[config.mk]
export PLATFORM = ihp-sg13g2
export DESIGN_NAME = wb_master
export DESIGN_NICKNAME = d
export VERILOG_FILES = /design/src/rtl/wb_master.sv
export SDC_FILE = /design/constraint.sdc
export NUM_CORES = 1
export LEC_CHECK = 0
export ABC_AREA = 1
export BUFFER_PORTS_ARGS = -buffer_cell sg13g2_buf_2
export CORE_AREA = 18 18 178 181
export CTS_CLUSTER_DIAMETER = 200
export DETAILED_ROUTE_END_ITERATION = 16
export DIE_AREA = 0 0 196 199
export GPL_TIMING_DRIVEN = 0
export MAX_ROUTING_LAYER = Metal4
export PLACE_DENSITY = 0.71
export SLEW_MARGIN = 20
export SYNTH_ARGS = -nofsm -noshare
export SYNTH_HDL_FRONTEND = slang
export SYNTH_SLANG_ARGS = --single-unit
export TNS_END_PERCENT = 10
[constraint.sdc]
create_clock -name clk -period 6.47 [get_ports clk]
set_clock_uncertainty 0.1 [all_clocks]
set_input_delay 0.9705 -clock clk [delete_from_list [all_inputs] [get_ports clk]]
set_output_delay 0.9705 -clock clk [all_outputs]
set_load 0.02 [all_outputs]
[src/rtl/wb_master.sv]
// Wishbone classic burst master: accepts a read/write burst command and runs one
// stb_o/ack_i handshake per beat, with a per-beat ack timeout that aborts the burst.
//
// state | meaning
// IDLE  | waiting for a command, cmd_ready high, bus released
// WDATA | write burst, bus held (cyc_o=1, stb_o=0) until the next write word arrives
// REQ   | strobe asserted, waiting for ack_i or timeout
// GAP   | read burst, single idle-strobe cycle between beats
module wb_master #(
    parameter int DATA_WIDTH = 32,
    parameter int ADDR_WIDTH = 32,
    parameter int LEN_WIDTH  = 4,
    parameter int TIMEOUT    = 255
) (
    input  logic                  clk,
    input  logic                  rst,
    input  logic                  cmd_valid,
    output logic                  cmd_ready,
    input  logic                  cmd_we,
    input  logic [ADDR_WIDTH-1:0] cmd_adr,
    input  logic [LEN_WIDTH-1:0]  cmd_len,
    input  logic [DATA_WIDTH-1:0] wr_dat,
    input  logic                  wr_valid,
    output logic                  wr_ready,
    output logic [DATA_WIDTH-1:0] rd_dat,
    output logic                  rd_valid,
    output logic                  done,
    output logic                  err,
    output logic                  cyc_o,
    output logic                  stb_o,
    output logic                  we_o,
    output logic [ADDR_WIDTH-1:0] adr_o,
    output logic [DATA_WIDTH-1:0] dat_o,
    input  logic [DATA_WIDTH-1:0] dat_i,
    input  logic                  ack_i
);

    localparam logic [1:0] IDLE  = 2'd0;
    localparam logic [1:0] WDATA = 2'd1;
    localparam logic [1:0] REQ   = 2'd2;
    localparam logic [1:0] GAP   = 2'd3;

    // Wide enough for the largest legal TIMEOUT (65535).
    localparam int               TMO_W    = 16;
    localparam logic [TMO_W-1:0] TMO_LAST = TMO_W'(TIMEOUT - 1);

    logic [1:0]           state;
    logic [LEN_WIDTH-1:0] len_r;
    logic [LEN_WIDTH-1:0] beat_cnt;
    logic [TMO_W-1:0]     tmo_cnt;
    logic                 last_beat;

    assign cmd_ready = (state == IDLE);
    assign wr_ready  = (state == WDATA);
    assign last_beat = (beat_cnt == len_r);

    always_ff @(posedge clk) begin
        if (!rst) begin
            state    <= IDLE;
            len_r    <= '0;
            beat_cnt <= '0;
            tmo_cnt  <= '0;
            cyc_o    <= 1'b0;
            stb_o    <= 1'b0;
            we_o     <= 1'b0;
            adr_o    <= '0;
            dat_o    <= '0;
            rd_dat   <= '0;
            rd_valid <= 1'b0;
            done     <= 1'b0;
            err      <= 1'b0;
        end else begin
            rd_valid <= 1'b0;
            done     <= 1'b0;
            err      <= 1'b0;
            case (state)
                IDLE: begin
                    if (cmd_valid) begin
                        we_o     <= cmd_we;
                        adr_o    <= cmd_adr;
                        len_r    <= cmd_len;
                        beat_cnt <= '0;
                        tmo_cnt  <= '0;
                        cyc_o    <= 1'b1;
                        if (cmd_we) begin
                            state <= WDATA;
                        end else begin
                            stb_o <= 1'b1;
                            state <= REQ;
                        end
                    end
                end
                WDATA: begin
                    if (wr_valid) begin
                        dat_o   <= wr_dat;
                        stb_o   <= 1'b1;
                        tmo_cnt <= '0;
                        state   <= REQ;
                    end
                end
                REQ: begin
                    if (ack_i) begin
                        stb_o <= 1'b0;
                        if (!we_o) begin
                            rd_dat   <= dat_i;
                            rd_valid <= 1'b1;
                        end
                        if (last_beat) begin
                            cyc_o <= 1'b0;
                            done  <= 1'b1;
                            state <= IDLE;
                        end else begin
                            adr_o    <= adr_o + ADDR_WIDTH'(1);
                            beat_cnt <= beat_cnt + LEN_WIDTH'(1);
                            state    <= we_o ? WDATA : GAP;
                        end
                    end else if (tmo_cnt == TMO_LAST) begin
                        // Abandon the rest of the burst; the aborted beat returns no data.
                        cyc_o <= 1'b0;
                        stb_o <= 1'b0;
                        done  <= 1'b1;
                        err   <= 1'b1;
                        state <= IDLE;
                    end else begin
                        tmo_cnt <= tmo_cnt + TMO_W'(1);
                    end
                end
                GAP: begin
                    stb_o   <= 1'b1;
                    tmo_cnt <= '0;
                    state   <= REQ;
                end
                default: begin
                    state <= IDLE;
                end
            endcase
        end
    end

endmodule
### Word level (Yosys, flattened, before mapping)

Index checks and enable logic that the tools add are counted.

| word-level totals | value |
|---|---|
| word-level logic and storage cells | 81 |
| output and inout bits | 104 |
| input bits | 106 |
| flip-flop bits (word level) | 128 |

| cells by class | value |
|---|---|
| eq/ne operators | 14 |
| multiplexer cells | 35 |
| reductions and logical operators | 13 |
| bitwise logic cells | 3 |
| add/sub/neg operators | 3 |

Operators with widths:

| operator | count |
|---|---|
| 32-bit 2-to-1 mux | 3 |
| 16-bit 2-to-1 mux | 4 |
| 16-bit one-hot mux with 4 select lines | 1 |
| 32-bit one-hot mux with 2 select lines | 1 |
| 32-bit by 1-bit adder with 32-bit output, second input constant | 1 |
| 16-bit by 1-bit adder with 16-bit output, second input constant | 1 |
| 16-bit by 8-bit == test with 1-bit output, second input constant | 1 |
| 4-bit AND reduction | 4 |
| 2-bit 2-to-1 mux | 7 |
| 2-bit inequality test, second input constant | 7 |
| 1-bit 2-to-1 mux | 12 |
| 4-bit 2-to-1 mux | 3 |
| 3-bit AND reduction | 3 |
| 2-bit one-hot mux with 4 select lines | 1 |
| 4-bit one-hot mux with 2 select lines | 1 |
| 3-bit inequality test, second input constant | 2 |
| 2-bit AND reduction | 3 |
| 4-bit by 1-bit adder with 4-bit output, second input constant | 1 |
| 2-bit == test, second input constant | 2 |
| 4-bit == test | 1 |
| 1-bit one-hot mux with 4 select lines | 1 |
| 1-bit inverter | 3 |
| 3-bit OR reduction | 1 |
| 2-bit by 1-bit == test with 1-bit output, second input constant | 1 |
| other kinds (3) | 3 |

### Logic depth before layout (Yosys ltp)

Gate-level depths: netlist (run 1).

| logic depth | value |
|---|---|
| word-level depth | 4 |
| mapped depth | 17 |
| mapped depth without buffers | 17 |

### Worst setup path before layout (run 1)

No wires, ideal clock.

| timing | value |
|---|---|
| kind | register to register |
| start | reg adr_o[2] |
| end | reg adr_o[31] |
| buffers on the path | 0 |
| stages on the path, launching flop included | 18 |
| path slack | 3731 ps |
| period minus slack after synthesis | 2739 ps |
| data arrival time | 2513 ps |
| cells stage by stage | dfrbpq_1 -> inv_1 -> nor3_2 -> nand4_1 -> nor3_2 -> nand4_1 -> nor3_2 -> nand4_1 -> nor3_2 -> nand4_1 -> nor3_2 -> nand4_1 -> nor3_2 -> nand2_1 -> nand2_1 -> nand3_1 -> nand2_1 -> a21oi_2 |

| on the way | value |
|---|---|
| word-level cells in the longest chain between the ends | 4 |

Ends and longest elaborated chain:

| item | line | source |
|---|---|---|
| start: declaration | 32 | `output logic [ADDR_WIDTH-1:0] adr_o,` |
| start signal: assignment | 80 | `adr_o <= cmd_adr;` |
| start signal: assignment | 113 | `adr_o <= adr_o + ADDR_WIDTH'(1);` |
| 32-bit by 1-bit adder with 32-bit output | 113 |  |
| 32-bit 2-to-1 mux | 108 | `if (last_beat) begin` |
| 32-bit 2-to-1 mux | 102 | `if (ack_i) begin` |
| 32-bit one-hot mux with 2 select lines | 76 | `case (state)` |

No other way between the ends. The select of a mux whose other input is x is not followed.
A chain may end at the register's enable or synchronous reset.

### Final worst setup path (run 1)

Same ends and word-level chain as after synthesis.

==> results.md, run 1 <==
- Drt total wl: 28100 µm
- DRC: 0
- Clk slew on worst S/H paths: 0.02 ns
- Global-route wire length before repair: 42340 µm
- Final hold vios: 0
- Io pins: 210
- DP Worst Slack: 3.173 ns
- Post-synthesis register bit count: 128
- CTS buffer count: 49
- Resized Gates After CTS: 0
- Area grow syn2layout: 40.69%
- Slew margin rel.: 0.8785
- Dominant cell type by area after synthesis: dfrbpq_1
- Netlist cell types: 31
- Status: complete, but fails checks
- Hold Path Class: reg -> reg
- Ratio of cells with drive above 1 in the final layout: 0.2362
- Unrepaired setup endpoints after global routing: no
- Mapped Area: 11370 µm²
- Metal2 wire length: 15220 µm
- Core Region: 25300 µm²
- Gpl congestion: 0.6912
- Crit. End Element: register
- Max-fanout violation count: 1
- DIE HEIGHT: 199 µm
- Max VDD drop: 2250 µV
- WP data arrival: 3.50 ns
- Fin. max-slew vios: 0
- I/O Buffers: 208
- Hpwl dp: 22510 µm
- Nets@finish: 1264
- Buffer levels on the longest clock path: 3
- Static Leakage: 679.0 nW
- Initial antenna violation count: 0
- Root Buffer: buf_8
- Cts hold-fix bufs: 0
- Primary FF master, synth: dfrbpq_1
- Clock Latency Late Sink: 0.36 ns
- Final Util: 0.6321
- CP required: 6.61 ns
- Most frequent cell after synthesis: dfrbpq_1
- FF/Latch Area: 6271 µm²
- Antenna Nets Post-Route: 0
- H-Tree Depth: 5
- Tcrit/Tclk final: 0.5202
- WL Metal3: 11800 µm
- Post-CTS Setup Inserts: 0
- Final setup vio count: 0
- Metal4 wire length: 1085 µm
- Ranking of synthesized cells by area: dfrbpq_1, a21oi_1, o21ai_1
- Max-cap violations: 0
- Critical-path maximum fanout: 5
- Rows: 42
- Via count: 6046
- Drt initial violations: 344
- Number of fill cells: 1340
- Kind of critical path: reg -> reg
- Failing checks: max-fanout violations
- Register area share after synthesis: 0.5516
- Slew @ Worst Pin: 0.3046 ns
- F_max: 0.2971 GHz
- Tapcells: 0
- Number of antenna diodes: 0
- Vias/cell: 5.230
- Clock sinks: 128
- All-Layer GR Usage: 0.1331
- Synth warn: 1
- Footprint of the multi-input gates: 4053 µm²
- Yosys top cell area share: 0.5516
- Final min period: 3.366 ns
- TritonCTS clock tree: built
- Setup ws final: 3.104 ns
- Largest net degree at the start of global routing: 17
- Setup TNS: 0 ns
- Grt ovf: 0
- Die Span X: 196 µm
- Starting Density: 0.4493
- Commonest cells in the netlist: dfrbpq_1, inv_1, a21oi_1
- Post-synthesis cell count: 729
- DR pass1 iterations: 4
- Syn Area/Cell: 15.59 µm²
- Startpoint class of the critical path: register
- Hold_ws: 0.1828 ns
- PwrDens: 188.3 nW/µm²
- Vias in the first global route: 6245
- Die Area: 39000 µm²
- DR WL/cell: 24.31 µm
[kinds of logic after synthesis]
| kind of cell | synth area share |
|---|---|
| simple gates | 0.1280 |
| compound gates | 0.2094 |
| xor+xnor | 0.01915 |
| flops | 0.5516 |
| buf+inv | 0.09114 |
| other cells | 0.0006385 |
[area by class of cell]
type / count / share of cell area
Tie cell: 128 / 0.05809
Timing Repair Buffer: 251 / 0.1375
Clock buffer: 49 / 0.09406
Multi-Input combinational cell: 435 / 0.2535
Buffer: 45 / 0.02383
Sequential cell: 128 / 0.3921
Inverter: 120 / 0.04096
[where the power goes]
group          total (W)  switching (W)  internal, W
clock network    0.00102       0.000290     0.000731
logic           0.000642       0.000404     0.000237
registers        0.00135      0.0000660      0.00128
[sequential cells by signal, indices dropped and copies added, names as in the netlist]
| register | flops |
|---|---|
| state | 2 |
| rd_dat | 32 |
| beat_cnt | 4 |
| we_o | 1 |
| stb_o | 1 |
| len_r | 4 |
| dat_o | 32 |
| rd_valid | 1 |
| tmo_cnt | 16 |
| cyc_o | 1 |
| adr_o | 32 |
| done | 1 |
| err | 1 |
[metrics by stage]
stage                     area [µm²]  cells  total power, W
after floorplan                12290    856        0.001720
after global placement         14180   1064        0.001957
after detailed placement       14490   1107        0.001998
after CTS                      15990   1156        0.003028
after global routing           15990   1156        0.003143
final                          15990   1156        0.003012
[critical path, stage by stage (launching register included)]
cell	delay [ns]
dfrbpq_1	0.22
inv_1	0.08
nor3_2	0.14
nand4_1	0.25
nor3_2	0.18
nand4_1	0.26
nor3_2	0.22
nand4_1	0.28
nor3_2	0.22
nand4_1	0.27
nor3_2	0.20
nand4_1	0.32
nor3_2	0.18
nand2_1	0.08
nand2_1	0.04
nand3_1	0.07
nand2_1	0.06
a21oi_2	0.06
[metal layers]
| metal | part of all wire | vias to the layer above | GRT usage |
|---|---|---|---|
| Metal5 | 0 | - | - |
| Metal3 | 0.42 | 130 | 0.1464 |
| Metal1 | - | 3247 | - |
| Metal2 | 0.54 | 2669 | 0.2446 |
| Metal4 | 0.039 | 0 | 0.004263 |
[worst paths after layout]
path,end,depth (start not counted),slack (ns),from
setup / recovery,adr_o[31]$_SDFFE_PN0P_,17,3.10,adr_o[2]$_SDFFE_PN0P_
hold / removal,rd_dat[3]$_SDFFE_PN0P_,2,0.18,rd_dat[3]$_SDFFE_PN0P_
setup reg to reg,adr_o[31]$_SDFFE_PN0P_,17,3.10,adr_o[2]$_SDFFE_PN0P_
hold reg to reg,rd_dat[3]$_SDFFE_PN0P_,2,0.18,rd_dat[3]$_SDFFE_PN0P_
[cell usage in the layout (no fill, tap or decap), drive strengths merged]
cell type / count
nor2: 44
nand2b: 8
nand3b: 2
o21ai: 109
nor2b: 7
a21oi: 115
dlygate4sd2: 1
and3: 1
nand4: 7
a221oi: 9
nand3: 12
nand2: 51
and2: 6
buf: 344
tiehi: 128
xor2: 5
a21o: 15
xnor2: 10
nor4: 5
a22oi: 2
dfrbpq: 128
nor3: 27
inv: 120
Power figures use the tool's default switching activity.
==> inputs of run 2 (changes only) <==
Settings changed: ABC_AREA 1 to 0, CORE_AREA 18 18 178 181 to 18 18 186 189, DIE_AREA 0 0 196 199 to 0 0 204 207, PLACE_DENSITY 0.71 to 0.7.
Clock period 6.47 ns to 3.1 ns, I/O delays scaled along.
==> run 2 against run 1 <==
  * The flow still finishes with violations (max-fanout violations)
  * Sequential share of layout area down 2.7 points
  * Clock power rose by 110%
  * Final cell count is 7.3% higher
  * Synthesized cell count rose by 9.6%
  * Die area rose by 8.3%
  * Final area rose by 7.5%
  * Combinational power decreased by 0.6%
  * First-iteration DRC count down 12%
  * Register-to-register slack worse by 2.1 ns
  * Critical endpoint is now adr_o[4]$_SDFFE_PN0P_
==> results.md, run 2 <==
- Status: complete, but fails checks (unchanged)
- Failing checks: max-fanout violations (unchanged)
- Buffer levels on the longest clock path: 3 (unchanged)
- DP Worst Slack: 0.9332 ns (was 3.173 ns)
- Resized Gates After CTS: 0 (unchanged)
- Clock Latency Late Sink: 0.37 ns (was 0.36 ns)
- Cts hold-fix bufs: 0 (unchanged)
- Slew @ Worst Pin: 0.4496 ns (was 0.3046 ns)
- Tapcells: 0 (unchanged)
- Post-synthesis register bit count: 128 (unchanged)
- Commonest non-fill, non-tap cell in the layout: buf_2 (unchanged)
- Yosys top cell area share: 0.5028 (was 0.5516)
- Die Span X: 204 µm (was 196 µm)
- Largest family of logic cells by synthesized area: simple AND/OR/NAND/NOR gates (was compound AO/OA/AOI/OAI gates)
- Static Leakage: 797.4 nW (was 679.0 nW)
- Number of antenna diodes: 0 (unchanged)
- Final hold vios: 0 (unchanged)
- Antenna Nets Post-Route: 0 (unchanged)
- F_max: 0.4808 GHz (was 0.2971 GHz)
- Mapped Area: 12470 µm² (was 11370 µm²)
- H-Tree Depth: 5 (unchanged)
- Vias in the first global route: 7354 (was 6245)
- Tcrit/Tclk final: 0.6710 (was 0.5202)
- Post-synthesis cell count: 799 (was 729)
- Clock sinks: 128 (unchanged)
- Setup TNS: 0 ns (unchanged)
- Kind of critical path: reg -> reg (unchanged)
- Io pins: 210 (unchanged)
- Rows: 45 (was 42)
- Ratio of cells with drive above 1 in the final layout: 0.2306 (was 0.2362)
- Metal2 wire length: 17190 µm (was 15220 µm)
- XOR/XNOR Fraction of Synth Area: 0.01280 (was 0.01915)
- Biggest regs: adr_o: 32 flops, dat_o: 32 flops, rd_dat: 32 flops (unchanged)
- Syn Area/Cell: 15.61 µm² (was 15.59 µm²)
- CTS buffer count: 49 (unchanged)
- Simple-Gate Fraction of Synth Area: 0.2297 (was 0.1280)
- Final min period: 2.080 ns (was 3.366 ns)
- Hold path cells: 3 (was 2)
- CP required: 3.23 ns (was 6.61 ns)
- DIE HEIGHT: 207 µm (was 199 µm)
- Startpoint class of the critical path: register (unchanged)
- Starting Density: 0.4377 (was 0.4493)
- Core Region: 28500 µm² (was 25300 µm²)
- Ranking of synthesized cells by area: dfrbpq_1, a21oi_1, o21ai_1 (unchanged)
- Hold_ws: 0.1629 ns (was 0.1828 ns)
- Metal4 wire length: 1305 µm (was 1085 µm)
- Post-CTS Setup Inserts: 0 (unchanged)
- Vias/cell: 5.695 (was 5.230)
- Max-fanout violation count: 1 (unchanged)
- Final std cells w/o fill: 1240 (was 1156)
- Register area share after synthesis: 0.5028 (was 0.5516)
- Gpl congestion: 0.7224 (was 0.6912)
- Reg2reg path depth: 12 (was 17)
- Root Buffer: buf_8 (unchanged)
- Post-synthesis compound-gate area fraction: 0.1767 (was 0.2094)
- Final Util: 0.6034 (was 0.6321)
- Nets@finish: 1348 (was 1264)
- Crit. End Element: register (unchanged)
- Fin. max-slew vios: 0 (unchanged)
- Max-cap violations: 0 (unchanged)
- All-Layer GR Usage: 0.1507 (was 0.1331)
- Dominant cell type by area after synthesis: dfrbpq_1 (unchanged)
- Die Area: 42230 µm² (was 39000 µm²)
- Drt total wl: 34390 µm (was 28100 µm)
- I/O Buffers: 206 (was 208)
- Initial antenna violation count: 0 (unchanged)
- WP data arrival: 2.21 ns (was 3.50 ns)
- WL Metal3: 15900 µm (was 11800 µm)
- Drt initial violations: 302 (was 344)
- TritonCTS clock tree: built (unchanged)
- Critical-path maximum fanout: 8 (was 5)
- Setup ws final: 1.020 ns (was 3.104 ns)
- Final setup vio count: 0 (unchanged)
- Via count: 7062 (was 6046)
- Synth warn: 1 (unchanged)
- Grt ovf: 0 (unchanged)
- Commonest cells after routing, fill and taps aside: buf_2, dfrbpq_1, tiehi (unchanged)
- Netlist cell types: 35 (was 31)
- Largest net degree at the start of global routing: 17 (unchanged)
- Global-route wire length before repair: 51780 µm (was 42340 µm)
- Hold Path Class: in -> reg (was reg -> reg)
- Hpwl dp: 27070 µm (was 22510 µm)
- DR pass1 iterations: 4 (unchanged)
- Slew margin rel.: 0.8207 (was 0.8785)
- Mux cell area share after synthesis: 0.01455 (was 0)
- DR WL/cell: 27.74 µm (was 24.31 µm)
- Commonest cells in the netlist: dfrbpq_1, a21oi_1, nand2_1 (was dfrbpq_1, inv_1, a21oi_1)
- Placed insts: 1191 (was 1107)
- Area grow syn2layout: 37.87% (was 40.69%)
- Most frequent cell after synthesis: dfrbpq_1 (unchanged)
- Unrepaired setup endpoints after global routing: no (unchanged)
- Primary FF master, synth: dfrbpq_1 (unchanged)
- DRC: 0 (unchanged)
- Clk slew on worst S/H paths: 0.03 ns (was 0.02 ns)
- PwrDens: 304.0 nW/µm² (was 188.3 nW/µm²)
- Max VDD drop: 4075 µV (was 2250 µV)
run 2: metal layers:
metal	track usage	share of wire
Metal2	0.2624	0.50
Metal3	0.1776	0.46
Metal5	-	0
Metal4	0.003230	0.038
run 2: layout make-up:
class / count / area, µm²
buffer: 78 / 664.1
clock buffer: 49 / 1504
fill: 1592 / 11300
inverter: 22 / 119.8
multi-input combinational: 570 / 5411
sequential: 128 / 6271
tie: 128 / 929.0
timing repair buffer: 265 / 2297
run 2: final timing paths:
kind / to / slack (ns) / start
min: rd_dat[17]$_SDFFE_PN0P_ / 0.16 / dat_i[17]
max: adr_o[4]$_SDFFE_PN0P_ / 1.02 / state[1]$_SDFFE_PN0P_
min reg2reg: dat_o[31]$_SDFFE_PN0P_ / 0.20 / dat_o[31]$_SDFFE_PN0P_
max reg2reg: adr_o[4]$_SDFFE_PN0P_ / 1.02 / state[1]$_SDFFE_PN0P_
run 2: cells by family (layout without fill, tap and decap cells):
family          after synthesis  count (layout)
buf+inv                     100             414
compound gates              227             227
mux                          10              10
other cells                   1             128
simple gates                322             322
flops                       128             128
xor+xnor                     11              11
run 2: power breakdown:
| group | switching, W | internal [W] |
|---|---|---|
| Clock | 0.000622 | 0.00153 |
| Combinational | 0.000399 | 0.000239 |
| Sequential | 0.0000608 | 0.00238 |
| Total | 0.00108 | 0.00415 |
run 2: metrics by stage:
stage / total power [W] / instance area [µm²]
after global routing: 0.005389 / 17200
after CTS: 0.005242 / 17200
after global placement: 0.003043 / 15260
final: 0.005228 / 17200
after floorplan: 0.002801 / 13390
after detailed placement: 0.003089 / 15690
run 2: worst max-delay path: stages (launching register included):
cell      delay (ns)
dfrbpq_1        0.18
buf_8           0.07
buf_1           0.16
nor2b_1         0.15
buf_2           0.09
buf_1           0.20
and2_1          0.14
buf_4           0.11
nand2_1         0.13
buf_4           0.13
buf_1           0.19
a221oi_1        0.20
nor3_1          0.08
==> inputs of run 3 (changes only) <==
Settings changed: ABC_AREA 0 to 1, CORE_AREA 18 18 186 189 to 18 18 178 181, DIE_AREA 0 0 204 207 to 0 0 196 199, PLACE_DENSITY 0.7 to 0.71.
Clock period 3.1 ns to 2.1 ns, I/O delays scaled along.
==> run 3 against run 2 <==
  * The flow finishes with violations (max-fanout violations, negative setup slack)
  * Flip-flop and latch count is the same
  * Final area is 1.6% lower
  * First-iteration DRC count up 16%
  * Worst setup slack worse by 1.6 ns
  * Largest cell class unchanged
  * Critical path type unchanged
  * Die area shrank 7.6%
  * Non-clock buffer count is 32 higher
  * Highest routed layer unchanged
==> results.md, run 3 (same netlist as run 1, synthesis figures left out) <==
- Critical-path maximum fanout: 3 (was 8)
- Area grow syn2layout: 48.86% (was 37.87%)
- TritonCTS clock tree: built (unchanged)
- WP data arrival: 2.78 ns (was 2.21 ns)
- Hold Path Class: in -> reg (unchanged)
- Final Util: 0.6688 (was 0.6034)
- Slew margin rel.: 0.9043 (was 0.8207)
- Number of antenna diodes: 0 (unchanged)
- Hpwl dp: 22220 µm (was 27070 µm)
- CTS buffer count: 49 (unchanged)
- Placed insts: 1107 (was 1191)
- Commonest non-fill, non-tap cell in the layout: buf_2 (unchanged)
- DIE HEIGHT: 199 µm (was 207 µm)
- Final min period: 2.645 ns (was 2.080 ns)
- Fin. max-slew vios: 0 (unchanged)
- Tapcells: 0 (unchanged)
- Die Area: 39000 µm² (was 42230 µm²)
- Failing checks: max-fanout violations, negative setup slack (was max-fanout violations)
- All-Layer GR Usage: 0.1389 (was 0.1507)
- Switching share of power: 0.2549 (was 0.2068)
- Sequential power share: 0.443 (was 0.467)
- Vias/cell: 5.286 (was 5.695)
- Slowest cell on the critical path: dfrbpq_2 (was buf_1)
- Rows: 42 (was 45)
- Grt ovf: 0 (unchanged)
- Die Span X: 196 µm (was 204 µm)
- Io pins: 210 (unchanged)
- Hold_ws: 0.02033 ns (was 0.1629 ns)
- Drt total wl: 29840 µm (was 34390 µm)
- Internal power: 0.006989 W (was 0.004146 W)
- Vias in the first global route: 6488 (was 7354)
- Buffer levels on the longest clock path: 3 (unchanged)
- Max VDD drop: 8610 µV (was 4075 µV)
- Post-route cell area: 16920 µm² (was 17200 µm²)
- Sw Pwr: 0.002391 W (was 0.001081 W)
- CP required: 2.23 ns (was 3.23 ns)
- Startpoint class of the critical path: register (unchanged)
- Final setup vio count: 17 (was 0)
- Status: complete, but fails checks (unchanged)
- Slew @ Worst Pin: 0.2399 ns (was 0.4496 ns)
- Unrepaired setup endpoints after global routing: yes (was no)
- Crit-path most repeated cell: buf_1 (unchanged)
- Clock sinks: 128 (unchanged)
- Clock network power share: 0.336 (was 0.411)
- Largest net degree at the start of global routing: 17 (unchanged)
- Area after DPL: 14490 µm² (was 15690 µm²)
- Clock Latency Late Sink: 0.36 ns (was 0.37 ns)
- Drt initial violations: 350 (was 302)
- Number of fill cells: 1300 (was 1592)
- Global-route wire length before repair: 44260 µm (was 51780 µm)
- I/O Buffers: 208 (was 206)
- PwrDens: 554.4 nW/µm² (was 304.0 nW/µm²)
- Antenna Nets Post-Route: 0 (unchanged)
- Root Buffer: buf_8 (unchanged)
- DRC: 0 (unchanged)
- DR WL/cell: 24.16 µm (was 27.74 µm)
- Critical path's largest stage delay: 0.18 ns (was 0.20 ns)
- Tcrit/Tclk final: 1.259 (was 0.6710)
- Max-cap violations: 0 (unchanged)
- Gpl congestion: 0.7021 (was 0.7224)
- Static Leakage: 634.0 nW (was 797.4 nW)
- F_max: 0.3781 GHz (was 0.4808 GHz)
- Clk slew on worst S/H paths: 0.02 ns (was 0.03 ns)
- Final hold vios: 0 (unchanged)
- Biggest regs: adr_o: 32 flops, dat_o: 32 flops, rd_dat: 32 flops (unchanged)
- Final std cells w/o fill: 1235 (was 1240)
- Commonest cells after routing, fill and taps aside: buf_2, tiehi, dfrbpq_1 (was buf_2, dfrbpq_1, tiehi)
- Logic pwr share: 0.221 (was 0.122)
- Nets@finish: 1343 (was 1348)
- H-Tree Depth: 5 (unchanged)
- Core Region: 25300 µm² (was 28500 µm²)
- DR pass1 iterations: 5 (was 4)
- Initial antenna violation count: 0 (unchanged)
- Crit. End Element: register (unchanged)
- Ratio of cells with drive above 1 in the final layout: 0.2445 (was 0.2306)
- Starting Density: 0.4493 (was 0.4377)
- Kind of critical path: reg -> reg (unchanged)
- Max-fanout violation count: 1 (unchanged)
- Setup ws final: -0.5446 ns (was 1.020 ns)
- Via count: 6528 (was 7062)
run 3: cell types whose count changed in the layout (fill, tap and decap cells not counted), sizes merged, moves of 10 or more:
cell / change
inv: +98
nor3: +10
a22oi: -13
mux2: -10
and3: -11
nand3: -51
o21ai: +27
nand2: -49
dlygate4sd3: +26
nand4: -13
run 3: path summary, 6_finish.rpt:
path,startpoint,endpoint,slack [ns],cells after the start
worst max-delay path,adr_o[1]$_SDFFE_PN0P_,adr_o[8]$_SDFFE_PN0P_,-0.54,29
worst min-delay path,wr_dat[14],dat_o[14]$_SDFFE_PN0P_,0.02,3
worst max register to register,adr_o[1]$_SDFFE_PN0P_,adr_o[8]$_SDFFE_PN0P_,-0.54,29
worst min register to register,rd_dat[17]$_SDFFE_PN0P_,rd_dat[17]$_SDFFE_PN0P_,0.18,2
run 3: power groups by stage:
stage / Combinational (W) / Sequential (W) / Clock (W)
floorplan: 0.000922 / 0.00438 / 0
global placement: 0.00186 / 0.00417 / 0
detailed placement: 0.00197 / 0.00418 / 0
CTS: 0.00202 / 0.00416 / 0.00318
global route: 0.00227 / 0.00420 / 0.00330
finish: 0.00207 / 0.00416 / 0.00315
run 3: worst max-delay path: cells and delay by family, from the launching register on:
family / cells / cell delay (ns)
AOI/OAI and AO/OA: 2 / 0.20
DFF: 1 / 0.18
buffers and inverters: 23 / 1.56
and+or+nand+nor: 4 / 0.47
run 3: layout make-up:
cell class,instances,area (µm²),share of cell area
plain buffers,45,381.0,0.02252
clock buffers,49,1504,0.08889
inverters,120,660.4,0.03903
multi-input cells,435,4095,0.2420
flip-flops and latches,128,6278,0.3710
tie cells,128,929.0,0.05490
repair buffers,330,3074,0.1816
run 3: layer usage:
layer,part of all wire,track usage,wire [µm],vias to the layer above
Metal1,-,-,-,3401
Metal2,0.54,0.2629,16250,2910
Metal3,0.40,0.1473,12030,217
Metal4,0.052,0.003802,1562,0
Metal5,0,-,0,-
run 3: repair_timing:
item	CTS	global route
setup buffers	51	7
setup endpoints to repair	21	36
pin swaps	17	20
hold buffers	10	16
hold endpoints to repair	10	16
gates resized for setup	11	20
run 3: stage by stage:
stage / total power [W] / setup TNS, ns / setup WS (ns)
detailed placement: 0.006153 / -10.29 / -1.166
floorplan: 0.005300 / -4.482 / -0.6387
global placement: 0.006030 / -9.420 / -1.100
finish: 0.009381 / -6.723 / -0.5446
CTS: 0.009356 / -7.089 / -0.5831
global route: 0.009763 / -9.268 / -0.6960
